--- src/rtl/imem_loader_pkg.sv ---
// Shared types and constants for the boot-time instruction-memory loader.
package loader_pkg;

  typedef enum logic [2:0] {
    S_IDLE,
    S_LEN0,
    S_LEN1,
    S_DATA,
    S_CHECK,
    S_DONE,
    S_ERROR
  } state_t;

  localparam logic [7:0] MAGIC_DEFAULT = 8'hA5;
  localparam int         LEN_W         = 16;

endpackage

--- src/rtl/imem_loader_if.sv ---
// Host byte stream plus instruction-memory write port of the loader.
interface imem_loader_if;

  logic [7:0]  rx_data;
  logic        rx_valid;
  logic        rx_ready;
  logic        imem_we;
  logic [31:0] imem_addr;
  logic [31:0] imem_wdata;

  // Host / testbench side: drives the byte stream, observes memory writes.
  modport master (
    output rx_data,
    output rx_valid,
    input  rx_ready,
    input  imem_we,
    input  imem_addr,
    input  imem_wdata
  );

  // Loader side.
  modport slave (
    input  rx_data,
    input  rx_valid,
    output rx_ready,
    output imem_we,
    output imem_addr,
    output imem_wdata
  );

endinterface

--- src/rtl/imem_loader_word_assembler.sv ---
// Packs bytes little-endian into a 32-bit word, one lane per load.
module word_assembler (
  input  logic        clk,
  input  logic        reset,
  input  logic        clear,
  input  logic        load,
  input  logic [1:0]  lane,
  input  logic [7:0]  din,
  output logic [31:0] word,
  output logic        word_full
);

  logic [31:0] word_q;

  // Current register contents with the incoming byte dropped into its lane;
  // this is the complete word in the cycle the last lane arrives.
  always_comb begin
    word                     = word_q;
    word[{lane, 3'b000} +: 8] = din;
  end

  assign word_full = load && (lane == 2'd3);

  // Holding register for the partially assembled word.
  always_ff @(posedge clk or posedge reset) begin
    if (reset) begin
      word_q <= '0;
    end else if (clear) begin
      word_q <= '0;
    end else if (load) begin
      word_q <= word;
    end
  end

endmodule

--- src/rtl/imem_loader.sv ---
// Boot loader: parses MAGIC/LEN/payload/CHK frames, writes instruction memory
// word by word and releases the core from reset only after a good checksum.
module imem_loader
  import loader_pkg::*;
#(
  parameter int         MAX_WORDS = 256,
  parameter logic [7:0] MAGIC     = MAGIC_DEFAULT
) (
  input  logic              clk,
  input  logic              reset,
  input  logic              restart,
  imem_loader_if.slave      bus,
  output logic              core_resetn,
  output logic              done,
  output logic              error
);

  localparam logic [LEN_W:0] MAX_N = (LEN_W + 1)'(MAX_WORDS);

  state_t           state, state_n;
  logic             run_q;
  logic [7:0]       chk_q;
  logic [7:0]       len_lo_q;
  logic [LEN_W-1:0] len_q;
  logic [LEN_W-1:0] word_idx;
  logic [1:0]       byte_idx;
  logic [LEN_W-1:0] len_n;
  logic             acc;
  logic             asm_clear;
  logic             asm_load;
  logic [31:0]      asm_word;
  logic             asm_full;
  logic             last_word;

  // run_q keeps rx_ready low while reset is held and for the release cycle.
  assign bus.rx_ready = run_q && (state != S_DONE) && (state != S_ERROR) && !restart;
  assign acc          = bus.rx_valid && bus.rx_ready;
  assign len_n        = {bus.rx_data, len_lo_q};
  assign asm_clear    = acc && (state == S_IDLE) && (bus.rx_data == MAGIC);
  assign asm_load     = acc && (state == S_DATA);
  assign last_word    = (word_idx == len_q - 1'b1);

  word_assembler u_asm (
    .clk       (clk),
    .reset     (reset),
    .clear     (asm_clear),
    .load      (asm_load),
    .lane      (byte_idx),
    .din       (bus.rx_data),
    .word      (asm_word),
    .word_full (asm_full)
  );

  // State register plus the enable that opens the byte port after reset.
  always_ff @(posedge clk or posedge reset) begin
    if (reset) begin
      state <= S_IDLE;
      run_q <= 1'b0;
    end else begin
      state <= state_n;
      run_q <= 1'b1;
    end
  end

  // Frame parser next-state; restart overrides everything.
  always_comb begin
    state_n = state;
    if (restart) begin
      state_n = S_IDLE;
    end else if (acc) begin
      unique case (state)
        S_IDLE:  if (bus.rx_data == MAGIC) state_n = S_LEN0;
        S_LEN0:  state_n = S_LEN1;
        S_LEN1: begin
          if ({1'b0, len_n} > MAX_N)    state_n = S_ERROR;
          else if (len_n == '0)         state_n = S_CHECK;
          else                          state_n = S_DATA;
        end
        S_DATA:  if (asm_full && last_word) state_n = S_CHECK;
        S_CHECK: state_n = (bus.rx_data == chk_q) ? S_DONE : S_ERROR;
        default: state_n = state;
      endcase
    end
  end

  // Length latch, running checksum and word/byte counters.
  always_ff @(posedge clk or posedge reset) begin
    if (reset) begin
      chk_q    <= '0;
      len_lo_q <= '0;
      len_q    <= '0;
      word_idx <= '0;
      byte_idx <= '0;
    end else if (acc) begin
      unique case (state)
        S_IDLE: begin
          if (bus.rx_data == MAGIC) begin
            chk_q    <= '0;
            word_idx <= '0;
            byte_idx <= '0;
          end
        end
        S_LEN0: len_lo_q <= bus.rx_data;
        S_LEN1: len_q    <= len_n;
        S_DATA: begin
          chk_q    <= chk_q ^ bus.rx_data;
          byte_idx <= byte_idx + 2'd1;
          if (asm_full) word_idx <= word_idx + 1'b1;
        end
        default: ;
      endcase
    end
  end

  // Registered memory write port and status outputs.
  always_ff @(posedge clk or posedge reset) begin
    if (reset) begin
      bus.imem_we    <= 1'b0;
      bus.imem_addr  <= '0;
      bus.imem_wdata <= '0;
      done           <= 1'b0;
      error          <= 1'b0;
      core_resetn    <= 1'b0;
    end else begin
      bus.imem_we <= asm_full;
      if (asm_full) begin
        bus.imem_addr  <= {{(32 - LEN_W - 2){1'b0}}, word_idx, 2'b00};
        bus.imem_wdata <= asm_word;
      end
      done        <= (state_n == S_DONE);
      error       <= (state_n == S_ERROR);
      core_resetn <= (state_n == S_DONE);
    end
  end

endmodule

--- src/flat_wrapper.sv ---
// flat-port wrapper written by rule: the top's interface ports become plain ports
module imem_loader_flat import loader_pkg::*;
#(
  parameter int         MAX_WORDS = 256,
  parameter logic [7:0] MAGIC     = MAGIC_DEFAULT
)
  (clk, reset, restart, core_resetn, done, error, bus_rx_data, bus_rx_valid, bus_rx_ready, bus_imem_we, bus_imem_addr, bus_imem_wdata);
  imem_loader_if bus_i ();
  input  logic clk;
  input  logic reset;
  input  logic restart;
  output logic core_resetn;
  output logic done;
  output logic error;
  input wire logic [$bits(bus_i.rx_data)-1:0] bus_rx_data;
  input wire logic [$bits(bus_i.rx_valid)-1:0] bus_rx_valid;
  output wire logic [$bits(bus_i.rx_ready)-1:0] bus_rx_ready;
  output wire logic [$bits(bus_i.imem_we)-1:0] bus_imem_we;
  output wire logic [$bits(bus_i.imem_addr)-1:0] bus_imem_addr;
  output wire logic [$bits(bus_i.imem_wdata)-1:0] bus_imem_wdata;
  assign bus_i.rx_data = bus_rx_data;
  assign bus_i.rx_valid = bus_rx_valid;
  assign bus_rx_ready = bus_i.rx_ready;
  assign bus_imem_we = bus_i.imem_we;
  assign bus_imem_addr = bus_i.imem_addr;
  assign bus_imem_wdata = bus_i.imem_wdata;
  imem_loader #(.MAX_WORDS(MAX_WORDS), .MAGIC(MAGIC)) u_core (.clk(clk), .reset(reset), .restart(restart), .bus(bus_i), .core_resetn(core_resetn), .done(done), .error(error));
endmodule
--- config.mk ---
export PLATFORM = ihp-sg13g2
export DESIGN_NAME = imem_loader_flat
export DESIGN_NICKNAME = d
export VERILOG_FILES = /design/src/rtl/imem_loader_pkg.sv /design/src/rtl/imem_loader_if.sv /design/src/rtl/imem_loader_word_assembler.sv /design/src/rtl/imem_loader.sv /design/src/flat_wrapper.sv
export SDC_FILE = /design/constraint.sdc
export NUM_CORES = 1
export LEC_CHECK = 0
export ABC_AREA = 1
export BUFFER_PORTS_ARGS = -buffer_cell sg13g2_buf_2
export CAP_MARGIN = 20
export CORE_UTILIZATION = 49
export CTS_CLUSTER_SIZE = 7
export DETAILED_ROUTE_END_ITERATION = 10
export PLACE_DENSITY = 0.72
export SYNTH_ARGS = -nofsm -noshare
export SYNTH_HDL_FRONTEND = slang
export SYNTH_SLANG_ARGS = --single-unit
--- constraint.sdc ---
create_clock -name clk -period 2.2 [get_ports clk]
set_input_delay 0 -clock clk [delete_from_list [all_inputs] [get_ports clk]]
set_output_delay 0 -clock clk [all_outputs]
set_load 0.03 [all_outputs]
# Yosys cells after proc, flatten, opt, wreduce, memory -nomap -nowiden
# Cells that the tools add are included.
# op_classes
addsub	4
multipliers	0
div	0
order_cmp	1
eq_ne	14
n_shift	2
n_mux	18
bitwise_logic	1
n_reduce_logical	18
# op_table
op	n
$mux 32	2
$bwmux 32	1
$mux 16	2
$pmux 16 s2	1
$shift 8x7->32 const A	1
$shiftx 8x7->32	1
$mux 3	6
$add 16x1->16 const B	1
$eq 16x16->1	1
$gt 16x9->1 const B	1
$logic_not 16->1	1
$pmux 8 s2	1
$sub 16x1->16 const B	1
$pmux 3 s5	1
$eq 3x3->1 const B	3
$logic_and 1x1->1	9
$eq 8x8->1	1
$eq 8x8->1 const B	1
$mux 8	1
$xor 8x8->8	1
$neg 5->7	1
$eq 3x2->1 const B	2
$ne 3x3->1 const B	2
$mux 2	2
other kinds (12)	14
# totals
regBits	137
latchBits	0
ramBits	0
romBits	0
in_bits	12
out_inout_bits	69
word_cells	71
memories	0

# Longest topological paths before layout
# logic_depth
depth_word	13
ltp_mapped	22
mapped_depth_nobuf	19

# Cells and area by module
# Synthesis repeated with hierarchy kept, for this count alone.
# hier_totals
hier_cells	797
area_unflattened_um2	12539.3
# modules_own_cells
mod	n_inst	cells_per_inst	area_per_inst_um2	seq_area_each_um2
imem_loader	1	536	9133.7	5143.8
word_assembler	1	261	3405.6	1567.6

# Least setup slack after synthesis
# Ideal clock, no wire load.
# synth_timing
kind	flip-flop to flip-flop
startpoint	reg u_core.state[0]
endpoint	reg u_core.word_idx[14]
setup_time_ns	0.120
arrival_time_ns	1.979
required_ns	2.080
slack_ns	0.100
stages_incl_launch_ff	20
path_buffers	3
synth_period_minus_slack_ns	2.100
cell_sequence	dfrbpq_1 > nand2b_1 > a21oi_1 > nor3_1 > and2_1 > buf_2 > nand2_1 > buf_4 > nor2_1 > buf_2 > inv_1 > nand2_1 > nand2_1 > inv_2 > nand3_1 > nor2_1 > nand2_1 > nor3_1 > nor2_1 > nor2_1
# synth_via
elab_chain_cells	9
# synth_lines
element	line	rtl
start: declaration	imem_loader.sv:20	state_t state, state_n;
start signal: assignment	imem_loader.sv:60	state <= state_n;
$ne 3x3->1	imem_loader.sv:36	assign bus.rx_ready = run_q && (state != S_DONE) && (state != S_ERROR) && !restart;
$logic_and 1x1->1	imem_loader.sv:36	
$logic_and 1x1->1 (*) (2 in a row)	imem_loader.sv:36	
named net bus_rx_ready	flat_wrapper.sv:17	output wire logic [$bits(bus_i.rx_ready)-1:0] bus_rx_ready;
$logic_and 1x1->1 (*)	imem_loader.sv:37	assign acc = bus.rx_valid && bus.rx_ready;
$logic_and 1x1->1	imem_loader.sv:40	assign asm_load = acc && (state == S_DATA);
$logic_and 1x1->1	imem_loader_word_assembler.sv:22	assign word_full = load && (lane == 2'd3);
$ne 2x1->1 (no source line)	n/a	
$reduce_and 4->1 (no source line) (*)	n/a	
end signal: assignment	imem_loader.sv:108	if (asm_full) word_idx <= word_idx + 1'b1;
end: declaration	imem_loader.sv:25	logic [LEN_W-1:0] word_idx;
# The timed path passes the listed nets; every way through them passes the cells marked *.
# A chain may end at the register's enable or synchronous reset.

# Final worst setup path
# layout_timing
startpoint	reg u_core.state[1]
endpoint	reg, netlist name u_core.bus.imem_wdata[30]
# layout_via
elab_chain_cells	7
# layout_lines
element	line
$ne 3x3->1	imem_loader.sv:36
$logic_and 1x1->1 (3 in a row)	imem_loader.sv:36
$logic_and 1x1->1	imem_loader.sv:37
$logic_and 1x1->1 (*)	imem_loader.sv:40
$logic_and 1x1->1 (*)	imem_loader_word_assembler.sv:22
# Every way passes the cells marked *; elsewhere a longest branch is shown, timed or not.

==> summary.md <==
| Metric | Value |
|---|---|
| Max H-tree Level | `5` |
| Worst EP required | `2.44 ns` |
| Max Freq | `500.5 MHz` |
| Post-route cell area | `13,520 um2` |
| Layout cell share with drive strength beyond 1 | `0.1675` |
| CTS root buffer | `buf_8` |
| Pre-CTS setup slack | `0.07899 ns` |
| Run status | `finished, violations left` |
| Die Width | `185.2 um` |
| Core Area | `22,080 um2` |
| Tapcells | `0` |
| Port bufs | `64` |
| Layout area overhead | `22.24%` |
| Hold EP | `u_core.state[1]` |
| First-pass GRT wire length | `34.45 mm` |
| Top Family by Delay on Critical Path | `buffers and inverters` |
| Peak VDD IR | `14.54 mV` |
| Violated checks | `max-fanout violations` |
| Pwr Density | `463.7 nW/um2` |
| Die Ht | `185.2 um` |
| Main synth FF type | `dfrbpq_1` |
| Worst reg2reg startpoint | `u_core.state[1]` |
| Register area share after synthesis | `0.5715` |
| Via/cell ratio | `6.059` |
| Layout Nets | `855` |
| Register clock-pin slew on the reported worst setup and hold paths | `0.03 ns` |
| Yosys reg bits | `129` |
| TritonCTS clock tree | `built` |
| DR iter-0 viols | `346` |
| Post-route setup slack | `0.2022 ns` |
| Die Footprint | `34,300 um2` |
| Final wirelength | `21.60 mm` |
| Sink Count | `129` |
| Initial antenna violation count | `0` |
| Pins over their slew limit | `0` |
| Critical path buffer and inverter count | `5` |
| Setup TNS Final | `0 ns` |
| Synthesized area per cell | `16.00 um2` |
| Initial Util | `0.5008` |
| Slowest stage cell, crit path | `dfrbpq_1` |
| Rows | `39` |
| Hold WC Path Type | `in2reg` |
| Slew margin rel. | `0.8868` |
| Dpl cells | `779` |
| Clk buf depth | `3` |
| Synth unique cells | `32` |
| Ant. Diodes | `0` |
| GRT Residual Overflow | `0` |
| I/O pin total | `81` |
| DR WL/cell | `25.65 um` |
| DRT Pass-1 Iters | `4` |
| Slowest stage delay, CP | `0.23 ns` |
| Post-synthesis instance area | `11,060 um2` |
| Post-route DRC violation count | `0` |
| Crit Path Category | `reg2reg` |
| Maxcap violations | `0` |
| Worst path cell trace | `nand2b_1 -> a21oi_1 -> nor3_2 -> and2_2 -> nand2_1 -> nor2_1 -> buf_2 -> buf_1 -> buf_2 -> buf_1 -> buf_1 -> nor2_1 -> a21oi_1` |
| Max-fanout violation count | `1` |
| Final setup violation count | `0` |
| Leak | `625.2 nW` |
| Worst Max-Slew Pin Slew | `0.2839 ns` |
| CTS buffer count | `49` |
| Clk pwr share | `0.483` |
| Hold path start | `restart` |
| Sequential share of power | `0.497` |
| Arrival @ worst endpoint | `2.24 ns` |
| Switching pwr | `966.4 uW` |
| Top cells by area, synth | `dfrbpq_1 (57%), nor2_1 (6.3%), a21oi_1 (6.2%), o21ai_1 (5.7%), nand2_1 (5.4%)` |
| Yosys top cell area share | `0.5715` |
| Yosys Warn Count | `1` |
| Vias in the first global route | `5,159` |
| Internal power | `5.300 mW` |
| Syn Inst Count | `691` |
| Worst Reg-to-Reg Cells | `13` |
| Logic pwr share | `0.020` |
| Part of the cycle the worst path needs | `0.9081` |
| End-of-flow core utilization | `0.6122` |
| Clock Latency Late Sink | `0.37 ns` |
| Period minus WS final | `1.998 ns` |
| Largest net degree at the start of global routing | `17` |
| Hold Path Stages | `3` |
| Cell Area, Placed | `11,790 um2` |
| Clk_skew | `0.01031 ns` |
| Crit. End Element | `flop` |
| GPL Wtd Cong | `0.4990` |
| Cell Count, Final, Fillers Out | `842` |
| GR Util All Layers | `0.08732` |
| RSZ-0062 raised after global routing | `false` |
| Reg-to-reg endpoint | `u_core.bus.imem_wdata[30]` |
| Via count | `5,102` |
| R2R setup slack | `0.20 ns` |
| Most used cell, CP | `buf_1` |
| Net Sw Frac | `0.1542` |
| Top cell type by total area after synthesis | `dfrbpq_1` |
| Final Hold Vio Count | `0` |
| Post-DRT Antenna Nets | `0` |
| HPWL Detailed | `15.70 mm` |
| CP Launch Type | `flop` |
| Crit-path max FO | `8` |
## Yosys cell counts, drive strengths merged, types with 2 or more instances
cell type	instances
nor2b	5
and2	3
nor2	98
nand4	11
a21oi	78
inv	64
xnor2	19
buf	56
nor3	19
dfrbpq	129
nor4	7
a22oi	2
a21o	3
nand2b	5
nand2	92
nand3	18
o21ai	70
xor2	7
mux2	2
## area by class of cell
cell class                 instances  area [um2]
fill                            1128        8562
sequential                       129        6320
multi-input combinational        440        3952
clock buffer                      49        1504
timing repair buffer             142        1252
inverter                          64       359.3
tie                               17       123.4
clock inverter                     1       5.443
## timing repair
action	in CTS	in global routing
setup endpoints to repair	0	10
hold buffers	11	0
gates resized for setup	0	6
hold endpoints to repair	28	0
setup buffers	0	2
## cell usage in the layout (no fill, tap or decap), types with 7 or more instances in the layout
| cell | count |
|---|---|
| nor2_1 | 95 |
| a21oi_1 | 76 |
| xor2_1 | 7 |
| nor3_1 | 15 |
| buf_16 | 16 |
| buf_2 | 67 |
| dlygate4sd3_1 | 11 |
| nand4_1 | 11 |
| o21ai_1 | 70 |
| nand3_1 | 18 |
| nor4_1 | 7 |
| nand2_2 | 10 |
| inv_1 | 61 |
| tielo | 16 |
| buf_1 | 64 |
| buf_8 | 33 |
| nand2_1 | 82 |
| dfrbpq_1 | 129 |
| xnor2_1 | 19 |
## per-layer routing
layer   wire, um  vias up  GRT usage
Metal5        41        -          0
Metal1         -     2635          -
Metal3      8983      126     0.1305
Metal4       667        2  0.0005238
Metal2     11900     2339     0.2287
## how the worst max path moves through the flow
stage,slack (ns),endpoint,cells after the start,from
floorplan,0.10,u_core.word_idx[14],19,u_core.state[0]
global placement,0.26,u_core.bus.imem_wdata[26],13,u_core.state[0]
detailed placement,0.08,u_core.bus.imem_wdata[30],13,u_core.state[0]
CTS,0.05,u_core.bus.imem_wdata[30],13,u_core.state[0]
global route,0.02,u_core.error,17,u_core.len_q[1]
finish,0.20,u_core.bus.imem_wdata[30],13,u_core.state[1]
## worst reg2reg max path, delay by kind of cell, from the launching register on
family / cells / stage delay [ns]
AO/OA/AOI/OAI: 2 / 0.16
buffers and inverters: 5 / 0.83
flip-flops: 1 / 0.23
AND/OR/NAND/NOR: 6 / 0.65
## sequential cells by signal, summed over array words and instances, names as in the netlist
register,count
u_core.bus.imem_we,1
u_core.word_idx,16
u_core.chk_q,8
u_core.bus.imem_addr,16
u_core.len_q,16
u_core.byte_idx,2
u_core.len_lo_q,8
u_core.run_q,1
u_core.bus.imem_wdata,32
u_core.error,1
u_core.state,3
u_core.core_resetn,1
u_core.u_asm.word_q,24
## stage by stage
stage	power, mW	hold slack (ns)
after detailed placement	3.251	0.1563
final	6.267	0.1622
after CTS	6.284	0.1259
after floorplan	3.217	0.05272
after global routing	6.428	0.1726
after global placement	3.247	0.1533
## power by group through the flow
stage | registers, mW | clock network [mW] | logic (mW)
2_1_floorplan | 3.14 | 0 | 0.0742
3_3_place_gp | 3.14 | 0 | 0.108
3_5_place_dp | 3.14 | 0 | 0.111
4_1_cts | 3.12 | 3.04 | 0.124
5_1_grt | 3.11 | 3.18 | 0.138
6_report | 3.12 | 3.02 | 0.126
## cells by family after synthesis
family / share of synthesized area
simple gates: 0.1890
buf+inv: 0.07155
flops: 0.5715
other cells: 0.001313
compound gates: 0.1291
xor+xnor: 0.03413
mux: 0.003282
Power figures use the tool's default switching activity.
